--- src/rtl/intr_ctrl.sv ---
// Nested, priority-ordered interrupt controller feeding the
// CPU return-address stack (push on entry, pop on return).
module intr_ctrl #(
    parameter int          NSRC     = 4,
    parameter logic [9:0]  VEC_BASE = 10'h3E0
) (
    input  logic            clk,
    input  logic            reset,
    input  logic [NSRC-1:0] irq,
    input  logic [9:0]      pc,
    input  logic            ei,
    input  logic            di,
    input  logic            mask_we,
    input  logic [NSRC-1:0] mask_din,
    input  logic            reti,
    input  logic            stk_busy,
    output logic            push,
    output logic            pop,
    output logic            s_intr,
    output logic [9:0]      dato,
    output logic            intr_take,
    output logic [9:0]      vector,
    output logic [NSRC-1:0] isr,
    output logic [NSRC-1:0] pending
);

    localparam int SW = (NSRC > 1) ? $clog2(NSRC) : 1;
    localparam int LW = $clog2(NSRC + 1);

    typedef enum logic {
        IDLE = 1'b0,
        ACK  = 1'b1
    } state_t;

    state_t          state_q;
    logic [SW-1:0]   sel_q;
    logic [NSRC-1:0] irq_q;
    logic [NSRC-1:0] pending_q, pending_d;
    logic [NSRC-1:0] isr_q, isr_d;
    logic [NSRC-1:0] mask_q, mask_d;
    logic            gie_q, gie_d;

    logic [NSRC-1:0] elig;
    logic [LW-1:0]   cand;
    logic            cand_vld;
    logic [LW-1:0]   lvl;
    logic            take;
    logic            ret_ok;
    logic [NSRC-1:0] sel_oh;

    // Highest-priority eligible request (lowest index); NSRC if none.
    always_comb begin
        elig     = pending_q & mask_q;
        cand     = LW'(NSRC);
        cand_vld = 1'b0;
        for (int i = NSRC - 1; i >= 0; i--) begin
            if (elig[i]) begin
                cand     = LW'(i);
                cand_vld = 1'b1;
            end
        end
    end

    // Current in-service level (lowest index); NSRC when nothing active.
    always_comb begin
        lvl = LW'(NSRC);
        for (int i = NSRC - 1; i >= 0; i--) begin
            if (isr_q[i]) lvl = LW'(i);
        end
    end

    assign take = (state_q == IDLE) & gie_q & cand_vld & (cand < lvl)
                & ~reti & ~stk_busy;
    assign ret_ok = (state_q == IDLE) & reti & (|isr_q);
    assign sel_oh = NSRC'(1) << sel_q;

    // Next-state for request latch, in-service bits, mask and enable.
    always_comb begin
        pending_d = pending_q;
        isr_d     = isr_q;
        mask_d    = mask_q;
        gie_d     = gie_q;
        if (state_q == ACK) begin
            pending_d = pending_d & ~sel_oh;
            isr_d     = isr_q | sel_oh;
        end else if (ret_ok) begin
            isr_d = isr_q & (isr_q - NSRC'(1));
        end
        // a fresh edge beats the clear from ACK
        pending_d = pending_d | (irq & ~irq_q);
        if (mask_we) mask_d = mask_din;
        if (di)      gie_d  = 1'b0;
        else if (ei) gie_d  = 1'b1;
    end

    // Entry FSM and all controller state; reset overrides everything.
    always_ff @(posedge clk) begin
        if (!reset) begin
            state_q   <= IDLE;
            sel_q     <= '0;
            irq_q     <= '0;
            pending_q <= '0;
            isr_q     <= '0;
            mask_q    <= '0;
            gie_q     <= 1'b0;
        end else begin
            irq_q     <= irq;
            pending_q <= pending_d;
            isr_q     <= isr_d;
            mask_q    <= mask_d;
            gie_q     <= gie_d;
            unique case (state_q)
                IDLE: begin
                    if (take) begin
                        state_q <= ACK;
                        sel_q   <= SW'(cand);
                    end
                end
                ACK: state_q <= IDLE;
                default: state_q <= IDLE;
            endcase
        end
    end

    // Strobes are suppressed while reset is low so no stack access
    // happens at a resetting edge.
    assign intr_take = (state_q == ACK) & reset;
    assign push      = (state_q == ACK) & reset;
    assign pop       = ret_ok & reset;
    assign s_intr    = ret_ok & reset;
    assign dato      = pc;
    assign vector    = VEC_BASE + 10'({sel_q, 2'b00});
    assign isr       = isr_q;
    assign pending   = pending_q;

endmodule

--- config.mk ---
export PLATFORM = asap7
export DESIGN_NAME = intr_ctrl
export DESIGN_NICKNAME = d
export VERILOG_FILES = /design/src/rtl/intr_ctrl.sv
export SDC_FILE = /design/constraint.sdc
export NUM_CORES = 1
export LEC_CHECK = 0
export ABC_AREA = 1
export BUFFER_PORTS_ARGS = -buffer_cell BUFx4_ASAP7_75t_R
export CAP_MARGIN = 5
export CORE_ASPECT_RATIO = 0.75
export CORE_MARGIN = 2.5
export CORE_UTILIZATION = 45
export CORNER = WC
export DETAILED_ROUTE_END_ITERATION = 7
export PLACE_DENSITY = 0.81
export SKIP_CTS_REPAIR_TIMING = 1
export SLEW_MARGIN = 10
export SYNTH_ARGS = -nofsm -noshare
export SYNTH_HDL_FRONTEND = slang
export SYNTH_SLANG_ARGS = --single-unit
--- constraint.sdc ---
# times in ps, capacitances in fF
create_clock -name clk -period 585 [get_ports clk]
set_input_delay 87.75 -clock clk [delete_from_list [all_inputs] [get_ports clk]]
set_output_delay 87.75 -clock clk [all_outputs]
set_load 5 [all_outputs]
# Yosys cells after proc, flatten, opt, wreduce, memory -nomap -nowiden
# Index checks and enable logic that the tools add are counted.
dict set report totals {
  inputBits 25
  regBits 20
}
dict set report classes {
  n_shift 1
  n_bitwise 21
  n_reduce_logical 4
  n_mux 17
  add_sub_neg 2
  magnitude_cmp 1
}
# op count
set op_table {}
lappend op_table {{$mux W3} 8}
lappend op_table {{$and A4 B4 Y4} 4}
lappend op_table {{$mux W4} 3}
lappend op_table {{$and A1 B1 Y1} 9}
lappend op_table {{$not A4 Y4} 2}
lappend op_table {{$or A4 B4 Y4} 2}
lappend op_table {{$add A6 B5 Y7 const A} 1}
lappend op_table {{$mux W1} 5}
lappend op_table {{$not A1 Y1} 4}
lappend op_table {{$reduce_or A4 Y1} 1}
lappend op_table {{$shl A1 B2 Y4 const A} 1}
lappend op_table {{$sub A4 B1 Y4 const B} 1}
lappend op_table {{$lt A3 B3 Y1} 1}
lappend op_table {{$pmux W1 S2} 1}
lappend op_table {{$reduce_and A2 Y1} 1}
lappend op_table {{$reduce_bool A2 Y1} 1}
lappend op_table {{$reduce_or A2 Y1} 1}

# Logic depth before layout (Yosys ltp)
dict set report logic_depth {
  word_depth 11
  ltp_mapped 7
  depth_no_buf 7
}

# Worst setup path before layout
# OpenSTA, ideal clock, no wires.
dict set report synth_path {
  kind {input to output}
  start {input port reset}
  end {output port s_intr}
  n_path_buf 3
  slack_ps 198.3
  t_arrival_ps 298.9
  stages 5
  cell_sequence {BUFx3 BUFx3 INVx2 NOR2x1 BUFx2}
}
dict set report synth_via {
  elab_chain_len 1
}
# element line_no
set synth_lines {}
lappend synth_lines {{start, declared} 8} ;# input logic reset,
lappend synth_lines {{$and A1 B1 Y1} --}
lappend synth_lines {{end, declared} 19} ;# output logic s_intr,
# No other way between the ends.

# Worst setup path after layout
dict set report layout_path {
  start {register isr_q[2] (netlist: isr[2])}
  end {output port s_intr}
}
dict set report layout_via {
  elab_chain_len 3
}
# element line_no
set layout_lines {}
lappend layout_lines {{start, declared} 39} ;# logic [NSRC-1:0] isr_q, isr_d;
lappend layout_lines {{start signal, assigned} 109} ;# isr_q <= isr_d;
lappend layout_lines {{$reduce_or A4 Y1} 74} ;# assign ret_ok = (state_q == IDLE) & reti & (|isr_q);
lappend layout_lines {{$and A1 B1 Y1} 74}
lappend layout_lines {{$and A1 B1 Y1} 130} ;# assign s_intr = ret_ok & reset;
# No other way between the ends.

==> summary.md <==
| Metric | Value |
|---|---|
| Crit path kind | `register to primary output` |
| Delay-heaviest family, CP | `flip-flops` |
| Post-Syn Area | `15.43 sq um` |
| Root buf cell | `BUFx2` |
| Rel. slew slack | `71.26%` |
| Synth Area per Inst | `0.1160 sq um` |
| Worst endpoint data arrival time | `roughly 360 ps` |
| DRC errors left | `0` |
| Compound-gate portion of the synthesized area | `between 20% and 30%` |
| Vias per std cell | `5.661` |
| CTS clk-pin slew, worst paths | `57 ps` |
| Top area cells in the synthesized netlist | `DFFHQNx1, BUFx2, INVx1, NOR2x1, AND2x2` |
| # rows | `18` |
| First-pass GRT wire length | `482 microns` |
| Status | `finished clean` |
| Startpoint types | `register` |
| Nets | `167` |
| PD cells | `3462 mW/mm^2` |
| Fin Hold WS | `51.85 ps` |
| Avg WL per Cell | `approximately 1.8 microns` |
| Worst Path Buf+Inv | `2` |
| M3 WL | `about 120 microns` |
| RSZ-0062 raised after global routing | `false` |
| Final setup vio count | `0` |
| Hpwl dp | `279.2 microns` |
| Port bufs | `28` |
| Clock network power share | `24.7%` |
| Sequential share of power | `between 50% and 60%` |
| Final Wtd Congestion | `0.4728` |
| M4 WL | `58 microns` |
| Gr usage total | `3.321%` |
| Clock Tree Buf Depth | `2` |
| Internal Power | `0.04312 mW` |
| Total CTS buffers | `3` |
| Switch share | `28.84%` |
| Max-Cap Viols | `0` |
| M2 WL | `107 microns` |
| Global route total overflow | `0` |
| Critical Path Slowest Stage Cell | `DFFHQNx1` |
| Gate Count Post-Synth | `about 130` |
| Seq/Total Area, Yosys | `a little under two fifths` |
| CP required | `497 ps` |
| Fraction of the mapped netlist area in simple logic gates | `between 10% and 20%` |
| Via count | `1002` |
| Pleak | `about 240 nW` |
| Placed Area | `around 17 sq um` |
| DRT iter0 DRCs | `18` |
| CP max stage delay | `approximately 120 ps` |
| Number of diodes | `0` |
| Layout area overhead | `14.08%` |
| Critical Path End Type | `primary output` |
| Pins Over Slew Limit | `0` |
| Die Wd | `11.76 microns` |
| Post-Route WL | `316 microns` |
| Net Switching | `0.01757 mW` |
| Post-synth top area cell | `DFFHQNx1` |
| Synth Register Bits | `20` |
| Share of cells above drive strength 1 | `39.72%` |
| Setup TNS | `0 ps` |
| Worst-Margin Slew | `91.98 ps` |
| # H-tree levels | `1` |
| I/O pins | `57` |
| Worst Path Max Fanout | `5` |
| Count of different cell masters after synthesis | `24` |
| Core area | `32.54 sq um` |
| Fmax | `between 2000 and 2500 MHz` |
| Yosys Warn Count | `1` |
| Minimum clock period after layout | `447.6 ps` |
| Maximum VDD drop | `0.0008267 V` |
| Final hold vios | `0` |
| Main combinational cell family by area after synthesis | `buffers and inverters` |
| Share of the synthesized area in the top cell type | `37.81%` |
| Clk_skew | `6.784 ps` |
| Starting density of the core | `47.40%` |
| Largest net degree at the start of global routing | `17` |
| Die Y-Extent | `10.07 microns` |
| Filler Cell Count | `178` |
| Combinational share of power | `19.3%` |
| Final Cell Area | `17.60 sq um` |
| Vias in the first global route | `977` |
| Post-synthesis adder-cell area fraction | `0%` |
| CTS tree | `done` |
| Die footprint | `118.4 sq um` |
| Clock Latency Late Sink | `between 70 and 80 ps` |
| DRT Pass-1 Iters | `2` |
| Worst hold path type | `primary input to register` |
| Critical-path cell list | `AND2x4, INVx1, OAI21x1, NOR2x1, BUFx4` |
| CTS Sinks | `20` |
| Tcrit/Tclk final | `76.50%` |
| Xor-xnor portion of the synthesized cell area | `0%` |
| Number of routed nets with antenna violations | `0` |
==> cell usage after synthesis (all sizes together) <==
cell type / count
OAI21: 5
AOI211: 1
OR3: 4
DFFHQN: 20
AO21: 2
AO32: 4
NOR2: 10
AND2: 8
TIELO: 1
OA211: 5
TIEHI: 1
NAND2: 8
OA21: 4
AOI221: 1
BUF: 30
AOI21: 5
INV: 23
NOR3: 1
==> area by class of cell <==
class	count	area (sq um)	area share, %
clock buffers	3	0.2187	1.243
multi-input cells	58	6.138	34.88
flip-flops and latches	20	5.832	33.14
repair buffers	28	2.858	16.24
clock inverters	1	0.07290	0.4142
inverters	23	1.079	6.131
tie cells	8	0.3499	1.988
well taps	36	1.050	5.965
==> logic make-up after synthesis <==
| family | Yosys count |
|---|---|
| flops | 20 |
| simple gates | 31 |
| compound gates | 27 |
| buf+inv | 53 |
| other cells | 2 |
==> layout by cell type, fill, tap and decap left out, types with 5 or more instances in the layout <==
cell and instances:
BUFx4 28, DFFHQNx1 20, INVx1 18, NOR2x1 9, NAND2x1 7, AND2x2 7, INVx2 5, OAI21x1 5
OA211x2 5, AOI21x1 5, TIEHIx1 5
==> worst paths after layout <==
path	start	slack, ps	endpoint	cells past startpoint
worst max-delay path	isr[2]	137	s_intr	5
worst min-delay path	irq[0]	52	irq_q[0]	2
worst min register to register	irq_q[0]	81	pending[0]	1
worst max register to register	isr[2]	277	sel_q[1]	6
==> sequential cells by signal, summed over array words and instances (netlist names) <==
name / cells
gie_q: 1
irq_q: 4
isr: 4
mask_q: 4
pending: 4
sel_q: 2
state_q: 1
==> per-stage QoR <==
step / power (mW) / utilization, % / cells / setup WS (ps)
detailed placement: 0.04722 / 53.18 / 173 / 223.5
global placement: 0.04711 / 53.18 / 173 / 230.4
global route: 0.06309 / 54.08 / 177 / 119.5
floorplan: 0.04758 / - / 139 / 198.3
CTS: 0.06128 / 54.08 / 177 / 133.8
finish: 0.06092 / 54.08 / 177 / 137.4
==> metal layers <==
layer	global-route usage, %	vias to the layer above
M2	5.744	496
M7	0	-
M6	0.1545	0
M4	3.725	38
M5	1.864	8
M3	5.288	61
M1	-	399
==> power by group through the flow <==
stage               Clock, mW  Sequential (mW)  Combinational (mW)
floorplan                   0           0.0354              0.0122
global placement            0           0.0354              0.0117
detailed placement          0           0.0355              0.0117
CTS                    0.0153           0.0342              0.0118
global route           0.0165           0.0342              0.0123
finish                 0.0150           0.0342              0.0117
Note: power is estimated with default switching activity, not from simulation.
